File: config.mk
export PLATFORM = asap7
export DESIGN_NAME = store_buffer_lsu
export DESIGN_NICKNAME = d
export VERILOG_FILES = /design/src/rtl/store_buffer_lsu_pkg.sv /design/src/rtl/store_buffer_lsu_fwd_check.sv /design/src/rtl/store_buffer_lsu.sv
export SDC_FILE = /design/constraint.sdc
export NUM_CORES = 1
export LEC_CHECK = 0
export BUFFER_PORTS_ARGS = -buffer_cell BUFx4_ASAP7_75t_R
export CAP_MARGIN = 20
export CORE_MARGIN = 0.5
export CORE_UTILIZATION = 40
export CORNER = BC
export CTS_CLUSTER_DIAMETER = 8
export DETAILED_ROUTE_END_ITERATION = 8
export GPL_ROUTABILITY_DRIVEN = 0
export PLACE_DENSITY_LB_ADDON = 0.08
export SLEW_MARGIN = 20
export SYNTH_ARGS = -nofsm -noshare
export SYNTH_HDL_FRONTEND = slang
export SYNTH_SLANG_ARGS = --single-unit
File: constraint.sdc
# times in ps, capacitances in fF
create_clock -name clk -period 470 [get_ports clk]
set_input_delay 94 -clock clk [delete_from_list [all_inputs] [get_ports clk]]
set_output_delay 94 -clock clk [all_outputs]
set_load 1 [all_outputs]
File: src/rtl/store_buffer_lsu_pkg.sv
// Shared types for the load/store front end: memory port structs, store buffer entry,
// default sizing and the port arbitration decision.
package store_buffer_lsu_pkg;

  localparam int unsigned SB_DEPTH  = 4;
  localparam int unsigned MEM_IDX_W = 5;

  typedef struct packed {
    logic [31:0] addr;
    logic [31:0] wr_data;
    logic        MemWrite;
    logic        MemRead;
    logic        valid;
  } memReqStruct;

  typedef struct packed {
    logic [31:0] rd_data;
  } memRespStruct;

  typedef struct packed {
    logic        valid;
    logic [31:0] addr;
    logic [31:0] data;
  } sbEntryStruct;

  typedef enum logic [1:0] {
    PORT_IDLE,
    PORT_LOAD,
    PORT_DRAIN
  } portOpEnum;

endpackage

File: src/rtl/store_buffer_lsu_fwd_check.sv
// Store-to-load forwarding search: finds the youngest buffered or incoming store that
// overlaps the load and reports an exact hit (forwardable) or a partial hit (stall).
module sb_fwd_check
  import store_buffer_lsu_pkg::*;
#(
  parameter int unsigned DEPTH = SB_DEPTH,
  parameter int unsigned IDX_W = MEM_IDX_W
) (
  input  sbEntryStruct               i_entries [DEPTH],
  input  logic [$clog2(DEPTH)-1:0]   i_head,
  input  logic                       i_st_enq,
  input  logic [31:0]                i_st_addr,
  input  logic [31:0]                i_st_data,
  input  logic [31:0]                i_ld_addr,
  output logic                       o_fwd_hit,
  output logic                       o_partial_hit,
  output logic [31:0]                o_fwd_data
);

  localparam int unsigned PTR_W = $clog2(DEPTH);

  function automatic logic overlaps(input logic [IDX_W-1:0] a, input logic [IDX_W-1:0] b);
    logic [IDX_W-1:0] d_ab;
    logic [IDX_W-1:0] d_ba;
    d_ab = a - b;
    d_ba = b - a;
    return (d_ab < IDX_W'(4)) || (d_ba < IDX_W'(4));
  endfunction

  logic [PTR_W-1:0] w_idx;
  logic             w_unused_hi;

  // Walking oldest to youngest and letting later hits overwrite earlier ones yields the
  // same result as a youngest-first priority search from tail-1 back to head.
  always_comb begin
    o_fwd_hit     = 1'b0;
    o_partial_hit = 1'b0;
    o_fwd_data    = '0;
    w_idx         = '0;
    for (int unsigned k = 0; k < DEPTH; k++) begin
      w_idx = i_head + PTR_W'(k);
      if (i_entries[w_idx].valid &&
          overlaps(i_entries[w_idx].addr[IDX_W-1:0], i_ld_addr[IDX_W-1:0])) begin
        o_fwd_hit     = (i_entries[w_idx].addr[IDX_W-1:0] == i_ld_addr[IDX_W-1:0]);
        o_partial_hit = !o_fwd_hit;
        o_fwd_data    = i_entries[w_idx].data;
      end
    end
    if (i_st_enq && overlaps(i_st_addr[IDX_W-1:0], i_ld_addr[IDX_W-1:0])) begin
      o_fwd_hit     = (i_st_addr[IDX_W-1:0] == i_ld_addr[IDX_W-1:0]);
      o_partial_hit = !o_fwd_hit;
      o_fwd_data    = i_st_data;
    end
  end

  always_comb begin
    w_unused_hi = ^{i_st_addr[31:IDX_W], i_ld_addr[31:IDX_W]};
    for (int unsigned k = 0; k < DEPTH; k++) begin
      w_unused_hi = w_unused_hi ^ (^i_entries[k].addr[31:IDX_W]);
    end
  end

endmodule

File: src/rtl/store_buffer_lsu.sv
// Load/store front end: in-order store buffer draining to one memory port, loads sharing
// that port with store-to-load forwarding and a one-cycle tagged load response.
module store_buffer_lsu
  import store_buffer_lsu_pkg::*;
#(
  parameter int unsigned DEPTH = SB_DEPTH,
  parameter int unsigned TAG_W = 6,
  parameter int unsigned IDX_W = MEM_IDX_W
) (
  input  logic                     clk,
  input  logic                     reset,
  input  logic                     st_valid,
  output logic                     st_ready,
  input  logic [31:0]              st_addr,
  input  logic [31:0]              st_data,
  input  logic                     ld_valid,
  output logic                     ld_ready,
  input  logic [31:0]              ld_addr,
  input  logic [TAG_W-1:0]         ld_tag,
  output logic                     ld_resp_valid,
  output logic [TAG_W-1:0]         ld_resp_tag,
  output logic [31:0]              ld_resp_data,
  output memReqStruct              mem_req,
  input  memRespStruct             mem_resp,
  output logic [$clog2(DEPTH):0]   sb_count,
  output logic                     sb_empty
);

  localparam int unsigned PTR_W = $clog2(DEPTH);
  localparam int unsigned CNT_W = PTR_W + 1;

  sbEntryStruct     r_entries [DEPTH];
  logic [PTR_W-1:0] r_head;
  logic [PTR_W-1:0] r_tail;
  logic [CNT_W-1:0] r_count;
  logic             r_resp_valid;
  logic [TAG_W-1:0] r_resp_tag;
  logic [31:0]      r_resp_data;

  logic             w_full;
  logic             w_enq;
  logic             w_ld_fire;
  logic             w_drain;
  logic             w_fwd_hit;
  logic             w_partial_hit;
  logic [31:0]      w_fwd_data;
  logic [31:0]      w_ld_data;
  portOpEnum        w_port_op;

  assign w_full    = (r_count == CNT_W'(DEPTH));
  assign st_ready  = !w_full;
  assign w_enq     = st_valid && st_ready;
  assign ld_ready  = !reset && !w_full && !w_partial_hit;
  assign w_ld_fire = ld_valid && ld_ready;
  assign w_ld_data = w_fwd_hit ? w_fwd_data : mem_resp.rd_data;
  assign w_drain   = (w_port_op == PORT_DRAIN);

  assign sb_count      = r_count;
  assign sb_empty      = (r_count == '0);
  assign ld_resp_valid = r_resp_valid;
  assign ld_resp_tag   = r_resp_tag;
  assign ld_resp_data  = r_resp_data;

  sb_fwd_check #(
    .DEPTH (DEPTH),
    .IDX_W (IDX_W)
  ) u_fwd_check (
    .i_entries     (r_entries),
    .i_head        (r_head),
    .i_st_enq      (w_enq),
    .i_st_addr     (st_addr),
    .i_st_data     (st_data),
    .i_ld_addr     (ld_addr),
    .o_fwd_hit     (w_fwd_hit),
    .o_partial_hit (w_partial_hit),
    .o_fwd_data    (w_fwd_data)
  );

  always_comb begin
    w_port_op = PORT_IDLE;
    if (w_ld_fire) begin
      w_port_op = PORT_LOAD;
    end else if (!reset && r_count != '0) begin
      w_port_op = PORT_DRAIN;
    end
  end

  always_comb begin
    mem_req = '0;
    case (w_port_op)
      PORT_LOAD: begin
        mem_req.addr    = ld_addr;
        mem_req.MemRead = 1'b1;
        mem_req.valid   = 1'b1;
      end
      PORT_DRAIN: begin
        mem_req.addr     = r_entries[r_head].addr;
        mem_req.wr_data  = r_entries[r_head].data;
        mem_req.MemWrite = 1'b1;
        mem_req.valid    = 1'b1;
      end
      default: ;
    endcase
  end

  always_ff @(posedge clk) begin
    if (reset) begin
      for (int unsigned k = 0; k < DEPTH; k++) begin
        r_entries[k] <= '0;
      end
      r_head  <= '0;
      r_tail  <= '0;
      r_count <= '0;
    end else begin
      if (w_enq) begin
        r_entries[r_tail] <= '{valid: 1'b1, addr: st_addr, data: st_data};
        r_tail            <= r_tail + PTR_W'(1);
      end
      if (w_drain) begin
        r_entries[r_head].valid <= 1'b0;
        r_head                  <= r_head + PTR_W'(1);
      end
      case ({w_enq, w_drain})
        2'b10:   r_count <= r_count + CNT_W'(1);
        2'b01:   r_count <= r_count - CNT_W'(1);
        default: ;
      endcase
    end
  end

  always_ff @(posedge clk) begin
    if (reset) begin
      r_resp_valid <= 1'b0;
      r_resp_tag   <= '0;
      r_resp_data  <= '0;
    end else begin
      r_resp_valid <= w_ld_fire;
      if (w_ld_fire) begin
        r_resp_tag  <= ld_tag;
        r_resp_data <= w_ld_data;
      end
    end
  end

endmodule

==> impl_metrics.ini <==
[synth]
synth_area_um2 = 310
synth-seq-cells = 306
syn-num-nets = 2696
yosys.area_share.simple_pct = 21.0
synthTopCellsByArea = DFFHQNx1, OA211x2, NAND2x1, BUFx2, AO21x1
synth_top_cell_by_area = DFFHQNx1
yosysMostFrequentCell = OA211x2
synth_comb_area_leader = compound AO/OA/AOI/OAI gates
ys_seq_area_share_pct = 28.8
synth_compound_area_share_pct = 38.5
synth-main-ff-cell = DFFHQNx1
ys_warn_count = 1
synthAdderAreaFrac_pct = 0.495
netlist_instances = 2555
syn_avg_cell_area_um2 = 0.121
synth_top_area_share_pct = 28.8
synth_cell_types = 45
synth-async-reset-ratio_pct = 0
synth-xor-area-share_pct = 1.56
synth_common_cells = OA211x2, NAND2x1, DFFHQNx1, BUFx2, INVx1

[detailed_routing]
drt_iter0_drc = 551
ant_nets = 0
firstDrtPassIters = 4
wl_um = 7840
drc = 0
dr_total_vias = 24800
viasPerCell = 8.13
wl_per_cell_um = 2.57

[floorplanning]
die_w_um = 28.8
coreArea_um2 = 764
die-area_um2 = 831
die_h_um = 28.8
placementRows = 102
io_pins = 250
start_util_pct = 40.5

[clock_network]
cts_tree = done
cts_made_buffers = 31
clk_pin_slew_ps = 12
clockBufferDepth = 3
cts-htree-levels = 1
cts_root_buf = BUFx8
insertion_delay_ps = 80
cts_hold_buf = 0
cts.sinks = 306

[sta]
worstMarginPinSlew_ps = 204
drv_slew = 0
maxSlewHeadroom_pct = 36.2
fin_skew_ps = 9.82
finalCriticalPeriod_ps = 582
rsz0062_at_grt = true
hold_viol_final = 0
fin_crit_sh_pct = 124
setup_viol = 68
timing.hold.ws_ps = 39.1
setup_slack_ps = -112
tns_ps = -7248
max_freq_mhz = 1720

[power]
ir_worst_vdd_mv = 4.51
finalPower_mw = 3.82
cellPowerDensity_nw_per_um2 = 10600
p_leak_nw = 259

[global_route]
grt_start_max_net_pins = 152
grt_pass1_vias = 22400
grt_overflow = 0
gr-usage-all-layers_pct = 11.0
grt_pass1_wl_um = 11800

[placement]
placed_area_um2 = 341
port_buffers = 249
dp.cells = 2976
hpwl_um = 5140
dp_slack_ps = -44.9

[setup_path]
crit_arrival_ps = 488
crit_path_end_kind = primary output
cp_data_required_time_ps = 376
start_kind = flop
crit_fanout = 16
crit_type = flop to primary output

[final_layout]
stdcell_area_um2 = 359
instances_no_fill = 3052
drive_gt1_share_pct = 48.1
insertedDiodeCount = 0
syn_to_final_growth_pct = 16.0
final_util_pct = 47.0
fin_nets = 2913

[outcome]
violations = setup timing
outcome = finished, violations left

[min_path]
hold_path_class = input pin to flop

[run]
maxCapViolations = 0
worst max-delay path, cell delays in order (launching register included):
cell      delay (ps)
DFFHQNx3          54
BUFx6f            19
BUFx6f            13
NAND2x1            7
OA211x2           32
OR3x1             24
OA211x2           28
AO33x2            30
AO211x2           17
AO22x2            20
BUFx3             15
OR2x2             18
AO21x2            21
AND2x4            18
BUFx6f            17
OA211x2           31
AO21x1            17
BUFx4             18
final timing paths:
| path | startpoint | to | slack, ps | cells past startpoint |
|---|---|---|---|---|
| min reg2reg | ld_resp_data[30] | ld_resp_data[30] | 43 | 2 |
| max reg2reg | r_head[1] | ld_resp_data[26] | 2 | 15 |
| max | r_head[1] | mem_req[61] | -112 | 17 |
| min | reset | r_entries[64] | 39 | 2 |
layer usage:
layer,track usage [%],wire length [um]
M3,22.7,3830
M2,26.3,3230
M7,0,0
M4,2.03,550
M6,0,0
M5,2.06,231
kinds of logic (layout without fill, tap and decap cells):
logic type | count (synthesis) | count (layout)
flops | 306 | 306
simple gates | 729 | 729
buf+inv | 494 | 735
compound gates | 986 | 986
xor+xnor | 30 | 30
fa+ha+maj | 10 | 10
cell type report:
type	count	area (um^2)
Clock buffer	42	12.0
Clock inverter	15	2.64
Fill cell	3911	405
Inverter	233	10.5
Multi-Input combinational cell	1755	191
Sequential cell	306	89.3
Tap cell	256	7.46
Timing Repair Buffer	444	45.8
Timing Repair inverter	1	0.0875
power by group:
group          switching, mW  leakage [nW]  total, mW  internal (mW)
clock network          0.471          13.3       1.23          0.757
logic                  0.689           196       1.42          0.729
registers             0.0608          50.1       1.18           1.11
state kept, by name, summed over array words and instances, names as in the netlist:
| signal | cells |
|---|---|
| r_entries | 260 |
| ld_resp_data | 32 |
| ld_resp_tag | 6 |
| sb_count | 3 |
| r_head | 2 |
| r_tail | 2 |
| ld_resp_valid | 1 |
cells in the final DEF (no fill, tap or decap), types with 4 or more instances in the layout:
cell / instances
AO211x2: 10
BUFx6f: 43
OR5x1: 5
AND4x1: 4
NOR3x1: 8
INVx1: 227
AOI22x1: 4
MAJx2: 7
BUFx3: 145
BUFx16f: 29
NAND2x1: 508
OA211x2: 602
NOR2x1: 38
OR3x1: 20
BUFx4: 250
OA21x2: 57
INVx5: 4
AND2x4: 4
AND2x2: 61
AO21x1: 125
AO221x1: 38
OR2x2: 47
AOI221x1: 36
BUFx4f: 4
OAI21x1: 15
AND3x1: 16
DFFHQNx1: 304
AOI21x1: 8
AOI211x1: 45
OR4x1: 6
OR3x4: 4
INVx3: 9
XNOR2x2: 26
AO32x1: 34
repair_timing:
action                                  4_1_cts  5_1_grt
pin swaps                                     4       21
resized for setup                             8       31
cloned                                        1        4
endpoints found under the setup margin       88       96
setup buffers                                 5        8
Note: power is estimated with default switching activity, not from simulation.
